$ cat src/rtl/control_unit.sv
// Multi-cycle fetch/decode/execute sequencer driving the DataPath control inputs.
// NOP/JUMP take 2 cycles, STORE/ADD/SUB 3, LOAD 4; there is no stall input, and HALT is left only by reset.
module control_unit #(
   parameter int         WIDTH    = 16,
   parameter int         D_ADDR_W = 8,
   parameter int         R_ADDR_W = 4,
   parameter int         PC_W     = 8,
   parameter logic [3:0] A_ADD    = 4'd1,
   parameter logic [3:0] A_SUB    = 4'd2
) (
   input  logic                clk,
   input  logic                reset_n,
   output logic [PC_W-1:0]     I_addr,
   input  logic [WIDTH-1:0]    I_data,
   output logic [D_ADDR_W-1:0] D_addr,
   output logic                D_wr,
   output logic                RF_s,
   output logic                RF_W_en,
   output logic [R_ADDR_W-1:0] RF_W_addr,
   output logic [R_ADDR_W-1:0] RF_A_addr,
   output logic [R_ADDR_W-1:0] RF_B_addr,
   output logic [3:0]          ALU_sel,
   output logic                halted,
   output logic                err
);

   typedef enum logic [2:0] {
      S_FETCH, S_DECODE, S_LD_ADDR, S_LD_WB, S_STORE, S_ALU_WB, S_HALT
   } state_t;

   localparam logic [3:0] OP_NOP   = 4'h0;
   localparam logic [3:0] OP_LOAD  = 4'h1;
   localparam logic [3:0] OP_STORE = 4'h2;
   localparam logic [3:0] OP_ADD   = 4'h3;
   localparam logic [3:0] OP_SUB   = 4'h4;
   localparam logic [3:0] OP_JUMP  = 4'h5;
   localparam logic [3:0] OP_HALT  = 4'hF;

   state_t          state, state_nxt;
   logic [PC_W-1:0] pc;
   logic [WIDTH-1:0] ir;
   logic [3:0]      in_op, ir_op;
   logic            in_legal;

   assign in_op    = I_data[15:12];
   assign ir_op    = ir[15:12];
   assign in_legal = in_op inside {OP_NOP, OP_LOAD, OP_STORE, OP_ADD, OP_SUB, OP_JUMP, OP_HALT};
   assign I_addr   = pc;

   always_ff @(posedge clk or negedge reset_n) begin
      if (!reset_n) state <= S_FETCH;
      else          state <= state_nxt;
   end

   always_comb begin
      state_nxt = state;
      case (state)
         S_FETCH:   state_nxt = S_DECODE;
         S_DECODE: begin
            case (in_op)
               OP_NOP, OP_JUMP: state_nxt = S_FETCH;
               OP_LOAD:         state_nxt = S_LD_ADDR;
               OP_STORE:        state_nxt = S_STORE;
               OP_ADD, OP_SUB:  state_nxt = S_ALU_WB;
               default:         state_nxt = S_HALT;
            endcase
         end
         S_LD_ADDR: state_nxt = S_LD_WB;
         S_LD_WB, S_STORE, S_ALU_WB: state_nxt = S_FETCH;
         S_HALT:    state_nxt = S_HALT;
         default:   state_nxt = S_FETCH;
      endcase
   end

   // A JUMP decoded in DECODE overrides the increment done during FETCH.
   always_ff @(posedge clk or negedge reset_n) begin
      if (!reset_n) begin
         pc  <= '0;
         ir  <= '0;
         err <= 1'b0;
      end else begin
         if (state == S_FETCH) pc <= pc + PC_W'(1);
         if (state == S_DECODE) begin
            ir <= I_data;
            if (in_op == OP_JUMP) pc  <= PC_W'(I_data[7:0]);
            if (!in_legal)        err <= 1'b1;
         end
      end
   end

   // Address/select outputs derive only from IR, so they hold steady across every write cycle.
   always_comb begin
      D_wr      = (state == S_STORE);
      RF_W_en   = (state == S_LD_WB) || (state == S_ALU_WB);
      halted    = (state == S_HALT);
      D_addr    = D_ADDR_W'(ir[7:0]);
      RF_W_addr = R_ADDR_W'(ir[11:8]);
      RF_A_addr = (ir_op == OP_STORE) ? R_ADDR_W'(ir[11:8]) : R_ADDR_W'(ir[7:4]);
      RF_B_addr = R_ADDR_W'(ir[3:0]);
      RF_s      = (ir_op == OP_LOAD);
      ALU_sel   = (ir_op == OP_ADD) ? A_ADD : (ir_op == OP_SUB) ? A_SUB : 4'd0;
   end

endmodule

$ cat config.mk
export PLATFORM = ihp-sg13g2
export DESIGN_NAME = control_unit
export DESIGN_NICKNAME = d
export VERILOG_FILES = /design/src/rtl/control_unit.sv
export SDC_FILE = /design/constraint.sdc
export NUM_CORES = 1
export LEC_CHECK = 0
export ABC_CLOCK_PERIOD_IN_PS = 1500
export CAP_MARGIN = 0
export CELL_PAD_IN_SITES_DETAIL_PLACEMENT = 0
export CELL_PAD_IN_SITES_GLOBAL_PLACEMENT = 1
export CORE_MARGIN = 20
export CORE_UTILIZATION = 25
export CTS_CLUSTER_SIZE = 5
export DETAILED_ROUTE_END_ITERATION = 12
export DONT_BUFFER_PORTS = 1
export HOLD_SLACK_MARGIN = 0.05
export PLACE_DENSITY_LB_ADDON = 0.3
export SLEW_MARGIN = 15
export SYNTH_ARGS = -nofsm -noshare
export SYNTH_HDL_FRONTEND = slang
export SYNTH_SLANG_ARGS = --single-unit
$ cat constraint.sdc
create_clock -name clk -period 1.5 [get_ports clk]
set_input_delay 0.375 -clock clk [delete_from_list [all_inputs] [get_ports clk]]
set_output_delay 0.375 -clock clk [all_outputs]
set_load 0.02 [all_outputs]
### Yosys cells after proc, flatten, opt, wreduce, memory -nomap -nowiden

Cells that the tools add are included.

| storage, ports and cells | value |
|---|---|
| word-level logic and storage cells | 37 |
| bits of input ports | 18 |
| register bits | 28 |

| cells by class | value |
|---|---|
| reductions and logical operators | 7 |
| mux-type cells | 8 |
| bitwise gates (word level) | 1 |
| equality and inequality tests | 16 |
| add/subtract/negate cells | 1 |

Operator list:

| kind | number |
|---|---|
| $mux W8 | 3 |
| $pmux W3 S4 | 2 |
| $eq A4 B2 Y1 const B | 4 |
| $eq A4 B3 Y1 const B | 3 |
| $eq A3 B3 Y1 const B | 3 |
| $add A8 B1 Y8 const B | 1 |
| $eq A4 B1 Y1 const B | 2 |
| $reduce_bool A7 Y1 | 1 |
| $eq A3 B2 Y1 const B | 2 |
| $eq A4 B4 Y1 const B | 1 |
| $logic_not A4 Y1 | 1 |
| $mux W2 | 2 |
| $mux W4 | 1 |
| $reduce_or A2 Y1 | 2 |
| $eq A3 B1 Y1 const B | 1 |
| $logic_not A3 Y1 | 1 |
| $reduce_and A2 Y1 | 1 |
| $logic_or A1 B1 Y1 | 1 |
| $not A1 Y1 | 1 |

### Logic depth before layout (Yosys ltp)

Gate-level depths: netlist of the first run.

| depth | value |
|---|---|
| depth in word-level cells | 4 |
| mapped depth | 5 |

### Worst setup path before layout of the first run

Ideal clock, no wire load.

| timing | value |
|---|---|
| kind | register to output |
| start | reg ir[15] |
| end | out RF_A_addr[0] |
| arrival | 694 ps |
| slack | 431 ps |
| buffers on the path | 0 |
| cell stages (with the launch flop) | 4 |
| cell sequence | dfrbpq_1 > nor2_1 > nand3b_1 > mux2_1 |

| on the way | value |
|---|---|
| word-level cells in the longest chain between the ends | 2 |

Ends and longest elaborated chain:

| what | RTL line | text |
|---|---|---|
| start, declared | 41 | `logic [WIDTH-1:0] ir;` |
| start signal, assigned | 84 | `ir <= I_data;` |
| $eq A4 B2 Y1 | 98 | `RF_A_addr = (ir_op == OP_STORE) ? R_ADDR_W'(ir[11:8]) : R_ADDR_W'(ir[7:4]);` |
| $mux W4 | 98 |  |
| end, declared | 20 | `output logic [R_ADDR_W-1:0] RF_A_addr,` |

Every way passes these cells.

### Worst setup path in the final report of the first run

| timing | value |
|---|---|
| start | reg ir[15] |
| end | out RF_A_addr[1] |

The elaborated chain is that of the path after synthesis.

==> summary.txt, run 1 <==
Floorplanning
  – IO Pins: 55
  – Starting density of the core: a little over a quarter
  – CORE AREA: between 10000 and 15000 sq um
  – DIE HEIGHT: between 100 and 150 um
  – Die span in x: about 140 um
  – Tap Count: 0
  – Die area: 20800 sq um
  – Rows: 26

Cells and area
  – Syn-to-layout area delta: -1.67%
  – # nets final: between 150 and 200
  – Most common cell after layout, fill and taps aside: dfrbpq_1
  – Finished Cell Area: 2670 sq um
  – ANT cells: 0
  – Layout cell share with drive strength beyond 1: under 10%
  – Most frequent cells in the layout: dfrbpq_1, mux2_1, a21oi_1, buf_1, nor2_1

Worst setup path
  – Worst EP required: 1120 ps
  – CP arrival: between 900 and 1000 ps
  – Setup slack, reg-to-reg: roughly 400 ps
  – R2R depth: 6
  – RR Endpoint: I_addr[7]$_DFF_PN0_
  – Biggest cell delay along the critical path: 200 ps
  – Crit-path cells: nor2_1 -> nand3b_1 -> buf_4 -> mux2_1
  – Crit path max-delay cell type: dfrbpq_1
  – WS Path Type: flop to output port
  – Crit path launch type: flop
  – Crit Path Max Fanout: 4
  – Crit. End Element: output port
  – R2r startpoint: state[1]$_DFF_PN0_

Yosys
  – FF+latch count, synth: 28
  – Syn_area_per_cell: 18.2 sq um
  – Synth cell types: 29
  – Synth warn: 1
  – Cells after Synth: around 150
  – Largest family of logic cells by synthesized area: simple AND/OR/NAND/NOR gates
  – Mapped Area: between 2000 and 3000 sq um
  – Seq/Total Area, Yosys: between 50 and 60%
  – Multiplexer share of the synthesized area: 13.4%
  – Post-synthesis xor/xnor area fraction: between 3 and 4%
  – Simple-gate share of the synthesized area: 16.6%
  – Compound-cell area share of the yosys netlist: 7.16%

Status
  – Outcome: finished, final reports clean

Global route
  – Initial antenna violation count: 0
  – Grt ovf: 0
  – Vias in the first global route: 1026
  – All-Layer GR Usage: 3.50%
  – Pin count of the biggest net entering global routing: 29
  – First-pass GRT wire length: between 7 and 8 mm

Clocking
  – Root buf cell: buf_4
  – Cts bufs inserted: 5
  – Htree depth: 2
  – Clk Latency, worst-skew pair: about 190 ps
  – CTS tree: built
  – Clock transition at path regs: 50 ps
  – TritonCTS Sinks: 28
  – Maximum clock path buffer count: 2

Route
  – DR pass1 iterations: 4
  – Number of vias per cell: a little under 7
  – Initial DRC count: slightly below 50
  – DRC: 0
  – Wirelength, routed: 5.22 mm
  – DR vias: around 970
  – Final ANT Viol Nets: 0
  – Routed len/inst: around 37 um

STA
  – Worst slew margin: 91.1%
  – Period minus WS final: between 1000 and 1500 ps
  – Tcrit/Tclk final: 85.5%
  – Slew Viols, Final: 0
  – Setup_tns: 0 ps
  – FMAX: between 700 and 800 MHz
  – Max-fanout violation count: 0
  – Final setup viols: 0
  – Hold Slack: 278 ps
  – Layout Skew: 2.90 ps
  – Hold Violations, Final: 0
  – Unrepaired setup endpoints after global routing: no
  – Worst slew pin tran: about 220 ps

Power and ir drop
  – P_leak: between 400 and 500 nW
  – Power Density: between 1000 and 1500 nW/um^2
  – Final Total Pwr: 3.04 mW
  – Worst-case vdd ir drop: 13.4 mV

Place
  – Placer Congestion: between 0.5 and 0.6
  – Placed cell area: approximately 2600 sq um
  – HPWL after DPL: 4.15 mm
  – Port Buffers: 0

Run
  – Max-cap violations: 0

Worst hold path
  – HP Class: input port to async pin
==> cell families (layout without fill, tap and decap cells) <==
| kind of cell | after synthesis | count (layout) |
|---|---|---|
| flops | 28 | 28 |
| compound gates | 19 | 19 |
| simple gates | 47 | 47 |
| mux | 20 | 20 |
| other cells | 1 | 2 |
| xor+xnor | 7 | 7 |
| buf+inv | 27 | 19 |
==> sequential cells by signal (all words and copies together) (netlist names) <==
signal / flops
I_addr: 8
err: 1
state: 3
ir: 16
==> final cells by class <==
| cell class | count | area [sq um] |
|---|---|---|
| fill | 704 | 7520 |
| sequential | 28 | 1370 |
| multi-input combinational | 93 | 1110 |
| clock buffer | 5 | 72.6 |
| timing repair buffer | 9 | 72.6 |
| inverter | 5 | 27.2 |
| tie | 2 | 14.5 |
==> Yosys cell counts <==
library cell	count	area (sq um)
nor2b_1	5	45.4
buf_8	1	23.6
a221oi_1	2	29.0
inv_1	5	27.2
and2_1	2	18.1
nand2b_1	4	36.3
nor4_1	3	32.7
nand2_2	1	10.9
nand3b_1	1	12.7
buf_1	18	131
nor2_1	7	50.8
xor2_1	4	58.1
dfrbpq_1	28	1370
nor3_1	3	27.2
o21ai_1	4	36.3
mux2_1	20	363
a21o_1	3	38.1
and3_1	2	25.4
buf_4	3	43.5
nor2_2	5	54.4
nand4_1	5	54.4
or2_1	1	9.07
a21oi_1	10	90.7
nor2b_2	1	12.7
or2_2	1	10.9
nand3_1	3	27.2
xnor2_1	3	43.5
tielo	1	7.26
nand2_1	3	21.8
==> per-stage QoR <==
| stage | setup WS [ps] | cells | util [%] |
|---|---|---|---|
| final | 217 | 142 | 26.2 |
| after global routing | 110 | 142 | 26.2 |
| after CTS | 54.0 | 141 | 26.0 |
| after detailed placement | 277 | 136 | 25.3 |
| after global placement | 337 | 136 | 25.3 |
| after floorplan | 431 | 150 | - |
==> metal layers <==
| metal | routed length, um | global-route usage, % | vias to the layer above |
|---|---|---|---|
| Metal5 | 0 | 0 | - |
| Metal4 | 0 | 0 | 0 |
| Metal3 | 2220 | 5.36 | 0 |
| Metal2 | 3000 | 9.10 | 463 |
| Metal1 | - | - | 504 |
==> report_power, final <==
group | switching [mW] | internal (mW) | total (mW)
sequential | 0.440 | 1.52 | 1.96
combinational | 0.373 | 0.436 | 0.809
clock | 0.151 | 0.123 | 0.275
==> worst max-delay path, delay by kind of cell, from the launching register on <==
family | cells | cell delay (ps)
and+or+nand+nor | 2 | 210
muxes | 1 | 200
DFF | 1 | 200
buffers and inverters | 1 | 110
==> worst max path at each step <==
stage                             startpoint           end  depth (start not counted)
after floorplan           ir[15]$_DFFE_PN0P_  RF_A_addr[0]                          3
after global placement    ir[15]$_DFFE_PN0P_  RF_A_addr[0]                          3
after detailed placement  ir[15]$_DFFE_PN0P_  RF_A_addr[1]                          3
after CTS                 ir[15]$_DFFE_PN0P_  RF_A_addr[1]                          3
after global routing      ir[15]$_DFFE_PN0P_  RF_A_addr[1]                          4
final                     ir[15]$_DFFE_PN0P_  RF_A_addr[1]                          4
==> what timing repair did <==
| action | CTS | global route |
|---|---|---|
| endpoints found under the setup margin | 0 | 4 |
| gates resized for setup | 0 | 0 |
| hold buffers | 0 | 0 |
| setup buffers | 0 | 1 |
(Power assumes the default switching activity.)
==> inputs of run 2 (changes only) <==
--- a/config.mk
+++ b/config.mk
@@ -7,8 +7,6 @@
 export LEC_CHECK = 0
 export ABC_CLOCK_PERIOD_IN_PS = 1500
 export CAP_MARGIN = 0
-export CELL_PAD_IN_SITES_DETAIL_PLACEMENT = 0
-export CELL_PAD_IN_SITES_GLOBAL_PLACEMENT = 1
 export CORE_MARGIN = 20
 export CORE_UTILIZATION = 25
 export CTS_CLUSTER_SIZE = 5
==> summary.txt, run 2 (synthesis gave the netlist of run 1 again) <==
Cells and area
  – Register area: 1370 sq um (unchanged)
  – ANT cells: 0 (unchanged)
  – Layout Cells excl Fill: 143 (+0.70%)
  – Layout cell share with drive strength beyond 1: 9.09% (-0.77 points)
  – Fill cell count: 701 (-0.43%)
  – Syn-to-layout area delta: -1.67% (unchanged)
  – Most common cell after layout, fill and taps aside: dfrbpq_1
  – # nets final: 163 (+0.62%)
  – Max reg flops: 16 (unchanged)
  – Finished Cell Area: 2670 sq um (unchanged)
  – Multi-input logic area: 1110 sq um (unchanged)
  – Most frequent cells in the layout: dfrbpq_1, mux2_1, a21oi_1, buf_1, nor2_1
  – Top reg by flops: ir

STA
  – Tcrit/Tclk final: 90.5% (+5.0 points)
  – Period minus WS final: 1360 ps (+75.2 ps)
  – Worst slew pin tran: 237 ps (+12.8 ps)
  – Final setup viols: 0 (unchanged)
  – Hold Violations, Final: 0 (unchanged)
  – Max-fanout violation count: 0 (unchanged)
  – Unrepaired setup endpoints after global routing: no
  – Setup_tns: 0 ps (unchanged)
  – Hold Slack: 275 ps (-3.47 ps)
  – Layout Skew: 5.51 ps (+2.61 ps)
  – Slew Viols, Final: 0 (unchanged)
  – FMAX: 736 MHz (-5.5%)
  – Worst slew margin: 90.6% (-0.51 points)

Global route
  – Vias in the first global route: 1024 (-0.19%)
  – Initial antenna violation count: 0 (unchanged)
  – Metal3 Use GR: 6.22% (+0.86 points)
  – Grt ovf: 0 (unchanged)
  – Metal4 usage: 0% (unchanged)
  – First-pass GRT wire length: 7.86 mm (-0.28%)
  – Pin count of the biggest net entering global routing: 29 (unchanged)
  – All-Layer GR Usage: 3.54% (+0.043 points)
  – GRT busiest layer: Metal2
  – GRT Metal2 Usage: 8.15% (-0.94 points)

Clocking
  – Clk Latency, worst-skew pair: 200 ps (about the same)
  – Maximum clock path buffer count: 2 (unchanged)
  – Cts bufs inserted: 5 (unchanged)
  – Htree depth: 2 (unchanged)
  – CTS tree: built
  – TritonCTS Sinks: 28 (unchanged)
  – CTS resizes: 0 (unchanged)
  – Hold-fix buffers, CTS: 0 (unchanged)
  – Root buf cell: buf_4
  – Post-CTS setup buffers: 0 (unchanged)
  – Clock transition at path regs: 50 ps (about the same)

Worst setup path
  – Crit. End Element: output port
  – Crit path launch type: flop
  – Crit Path Max Fanout: 4 (unchanged)
  – WS Path Type: flop to output port
  – Worst EP required: 1120 ps (about the same)
  – CP arrival: 980 ps (+70 ps)

Route
  – Number of vias per cell: 6.55 (-3.9%)
  – Final ANT Viol Nets: 0 (unchanged)
  – DRC: 0 (unchanged)
  – Initial DRC count: 46 (-6.1%)
  – Routed len/inst: 36.9 um (+0.38%)
  – DRT Metal2 WL: 2.68 mm (-11%)
  – Routed wl Metal3: 2.56 mm (+15%)
  – Metal4 wire len: 34 um (+34 um)
  – DR pass1 iterations: 4 (unchanged)
  – DR vias: 936 (-3.2%)
  – Wirelength, routed: 5.28 mm (+1.1%)

Floorplanning
  – DIE HEIGHT: 144 um (unchanged)
  – CORE AREA: 10200 sq um (unchanged)
  – Tap Count: 0 (unchanged)
  – Die area: 20800 sq um (unchanged)
  – Die span in x: 144 um (unchanged)
  – Rows: 26 (unchanged)
  – IO Pins: 55 (unchanged)
  – Starting density of the core: 26.6% (unchanged)

Power and ir drop
  – Final Total Pwr: 3.05 mW (+0.37%)
  – Worst-case vdd ir drop: 9.03 mV (-32%)
  – P_leak: 479 nW (+0.31%)
  – Power Density: 1140 nW/um^2 (+0.37%)

Status
  – Outcome: finished, final reports clean

Run
  – Max-cap violations: 0 (unchanged)

Worst hold path
  – HP Class: input port to async pin

Place
  – HPWL after DPL: 4.19 mm (+0.82%)
  – Placed cell area: 2590 sq um (+0.56%)
  – Placer Congestion: 0.518 (+1.0%)
  – Placed insts: 138 (+1.5%)
  – Port Buffers: 0 (unchanged)
run 2: final timing paths:
path	cells past startpoint	slack [ps]	endpoint	start
worst max-delay path	4	140	RF_A_addr[0]	ir[14]$_DFFE_PN0P_
worst min-delay path	0	270	err$_DFFE_PN0P_	reset_n
worst max register to register	5	380	ir[3]$_DFFE_PN0P_	state[1]$_DFF_PN0_
worst min register to register	1	330	state[0]$_DFF_PN0_	state[2]$_DFF_PN0_
max in group asynchronous	0	1190	ir[2]$_DFFE_PN0P_	reset_n
min in group clk	2	280	I_addr[5]$_DFF_PN0_	I_data[5]
run 2: report_power, final:
| part | switching [mW] | total, mW | internal (mW) |
|---|---|---|---|
| registers | 0.444 | 1.96 | 1.52 |
| clock network | 0.159 | 0.283 | 0.124 |
| logic | 0.373 | 0.809 | 0.436 |
| total | 0.976 | 3.05 | 2.08 |
run 2: layout make-up:
class | count | area share (%)
Clock buffer | 5 | 2.72
Sequential cell | 28 | 51.4
Multi-Input combinational cell | 93 | 41.6
Inverter | 5 | 1.02
Timing Repair Buffer | 10 | 2.72
Tie cell | 2 | 0.544
run 2: metal layers:
layer / vias to the layer above / share of wire [%]
Metal2: 421 / 51
Metal5: - / 0
Metal3: 9 / 49
Metal1: 506 / -
Metal4: 0 / 0.64
run 2: through the flow:
| step | setup WS, ps | util (%) |
|---|---|---|
| floorplan | 431 | - |
| global route | 32.8 | 26.2 |
| global placement | 367 | 25.5 |
| detailed placement | 348 | 25.5 |
| CTS | 116 | 26.2 |
| finish | 142 | 26.2 |
run 2: worst max-delay path: stages, from the launching register on:
cell and delay [ps]:
dfrbpq_1 200, nor2_1 110, nand3b_1 100, buf_1 140, mux2_1 230
==> inputs of run 3 (changes only) <==
--- a/config.mk
+++ b/config.mk
@@ -5,9 +5,9 @@
 export SDC_FILE = /design/constraint.sdc
 export NUM_CORES = 1
 export LEC_CHECK = 0
-export ABC_CLOCK_PERIOD_IN_PS = 1500
+export ABC_CLOCK_PERIOD_IN_PS = 1330
 export CAP_MARGIN = 0
-export CORE_MARGIN = 20
+export CORE_MARGIN = 24
 export CORE_UTILIZATION = 25
 export CTS_CLUSTER_SIZE = 5
 export DETAILED_ROUTE_END_ITERATION = 12
==> constraint.sdc (replaced) <==
create_clock -name clk -period 1.33 [get_ports clk]
set_input_delay 0.3325 -clock clk [delete_from_list [all_inputs] [get_ports clk]]
set_output_delay 0.3325 -clock clk [all_outputs]
set_load 0.02 [all_outputs]
==> summary.txt, run 3 (synthesis gave the netlist of run 1 again) <==
Status
  – Outcome: finished, final reports clean

Route
  – DRT Metal2 WL: 2.51 mm (-6.5%)
  – DR pass1 iterations: 4 (unchanged)
  – Metal4 wire len: 74 um (+120%)
  – Initial DRC count: 38 (-17%)
  – Highest metal used: Metal4
  – Routed len/inst: 38.1 um (+3.1%)
  – Routed wl Metal3: 2.86 mm (+12%)
  – Wirelength, routed: 5.45 mm (+3.1%)
  – Final ANT Viol Nets: 0 (unchanged)
  – Number of vias per cell: 6.89 (+5.2%)
  – DR vias: 985 (+5.2%)
  – DRC: 0 (unchanged)

Cells and area
  – Register area: 1370 sq um (unchanged)
  – # nets final: 163 (unchanged)
  – Layout cell share with drive strength beyond 1: 14.0% (+4.9 points)
  – Syn-to-layout area delta: -1.14%
  – Top reg by flops: ir
  – Most frequent cells in the layout: dfrbpq_1, mux2_1, a21oi_1, buf_1
  – Max reg flops: 16 (unchanged)
  – Fill cell count: 687 (-2.0%)
  – ANT cells: 0 (unchanged)
  – Most common cell after layout, fill and taps aside: dfrbpq_1
  – Layout Cells excl Fill: 143 (unchanged)
  – Multi-input logic area: 1120 sq um (+0.98%)

Global route
  – First-pass GRT wire length: 8.24 mm (+4.8%)
  – Initial antenna violation count: 0 (unchanged)
  – Pin count of the biggest net entering global routing: 29 (unchanged)
  – Vias in the first global route: 1058 (+3.3%)
  – Grt ovf: 0 (unchanged)
  – All-Layer GR Usage: 3.29% (-0.25 points)

STA
  – Period minus WS final: 1230 ps
  – Unrepaired setup endpoints after global routing: no
  – Layout Skew: 2.34 ps (-3.16 ps)
  – Worst slew margin: 91.2% (+0.66 points)
  – Final setup viols: 0 (unchanged)
  – Hold Violations, Final: 0 (unchanged)
  – Slew Viols, Final: 0 (unchanged)
  – Setup_tns: 0 ps (unchanged)
  – FMAX: 811 MHz
  – Max-fanout violation count: 0 (unchanged)
  – Tcrit/Tclk final: 92.7%
  – Worst slew pin tran: 220 ps (-16.7 ps)

Worst setup path
  – Worst EP required: 1000 ps (-120 ps)
  – CP arrival: 900 ps (-80 ps)
  – Crit. End Element: output port
  – R2r startpoint: state[1]$_DFF_PN0_
  – Crit path launch type: flop
  – Crit Path Max Fanout: 4 (unchanged)
  – WS Path Type: flop to output port
  – RR Endpoint: I_addr[2]$_DFF_PN0_
  – Setup slack, reg-to-reg: 230 ps (-150 ps)
  – R2R depth: 6 (+1)

Clocking
  – Root buf cell: buf_4
  – Clock transition at path regs: 50 ps (about the same)
  – Htree depth: 2 (unchanged)
  – Clk Latency, worst-skew pair: 190 ps (about the same)
  – TritonCTS Sinks: 28 (unchanged)
  – Maximum clock path buffer count: 2 (unchanged)
  – CTS tree: built
  – Cts bufs inserted: 5 (unchanged)

Place
  – Placer Congestion: 0.546 (+5.4%)
  – HPWL after DPL: 4.44 mm (+6.1%)
  – Port Buffers: 0 (unchanged)
  – Placed insts: 138 (unchanged)

Power and ir drop
  – Flop pwr share: 63.5% (-0.7 points)
  – P_int: 2.36 mW (+14%)
  – Clock share of power: 9.0% (-0.3 points)
  – Power Density: 1290 nW/um^2 (+13%)
  – Worst-case vdd ir drop: 5.90 mV (-35%)
  – P_leak: 484 nW (+1.1%)
  – Sw frac: 31.7% (-0.24 points)
  – Switch Pwr: 1.10 mW (+13%)
  – Combinational power share: 27.5% (+1.0 points)

Floorplanning
  – Die area: 23200 sq um (+11%)
  – Die span in x: 152 um (+5.5%)
  – DIE HEIGHT: 152 um (+5.5%)
  – Tap Count: 0 (unchanged)
  – IO Pins: 55 (unchanged)
  – Starting density of the core: 26.5% (-0.12 points)
  – CORE AREA: 10200 sq um (+0.46%)
  – Rows: 26 (unchanged)

Worst hold path
  – HP Class: input port to async pin

Run
  – Max-cap violations: 0 (unchanged)
## run 3: per-layer routing
| layer | up-vias | track usage (%) |
|---|---|---|
| Metal1 | 505 | - |
| Metal2 | 454 | 7.10 |
| Metal3 | 26 | 6.13 |
| Metal4 | 0 | 0.0193 |
| Metal5 | - | 0 |
## run 3: how the worst max path moves through the flow
stage	startpoint	endpoint	depth (start not counted)
6_report	ir[15]$_DFFE_PN0P_	RF_A_addr[0]	4
5_1_grt	ir[15]$_DFFE_PN0P_	RF_A_addr[1]	4
3_5_place_dp	ir[15]$_DFFE_PN0P_	RF_A_addr[1]	4
2_1_floorplan	ir[15]$_DFFE_PN0P_	RF_A_addr[0]	3
4_1_cts	ir[15]$_DFFE_PN0P_	RF_A_addr[1]	4
3_3_place_gp	I_data[14]	I_addr[2]$_DFF_PN0_	5
## run 3: final cells by class
type	instances	area share, %
Inverter	5	1.01
Timing Repair Buffer	10	2.84
Clock buffer	5	2.71
Tie cell	2	0.541
Sequential cell	28	51.2
Multi-Input combinational cell	93	41.7
## run 3: metrics by stage
step / utilization (%) / power [mW] / hold slack (ps) / setup slack, ps / area (sq um)
2_1_floorplan: - / 3.04 / 280 / 304 / 2720
3_3_place_gp: 25.4 / 3.15 / 298 / 220 / 2600
3_5_place_dp: 25.4 / 3.18 / 307 / 186 / 2600
4_1_cts: 26.2 / 3.52 / 225 / 30.0 / 2680
5_1_grt: 26.2 / 3.68 / 225 / 21.9 / 2680
6_report: 26.2 / 3.46 / 234 / 97.6 / 2680
## run 3: what timing repair did
action	4_1_cts	5_1_grt
hold buffers	0	0
setup buffers	0	0
endpoints found under the setup margin	4	4
gates resized for setup	5	1
## run 3: power by group through the flow
stage	combinational (mW)	clock, mW	sequential [mW]
detailed placement	0.945	0	2.24
CTS	0.966	0.329	2.22
global placement	0.929	0	2.22
floorplan	1.07	0	1.97
global route	1.06	0.353	2.27
finish	0.952	0.311	2.20
## run 3: critical path, cell delays in order (launching register included)
cell and delay [ps]:
dfrbpq_1 200, nor2_2 90, nand3b_1 100, buf_2 130, mux2_2 190
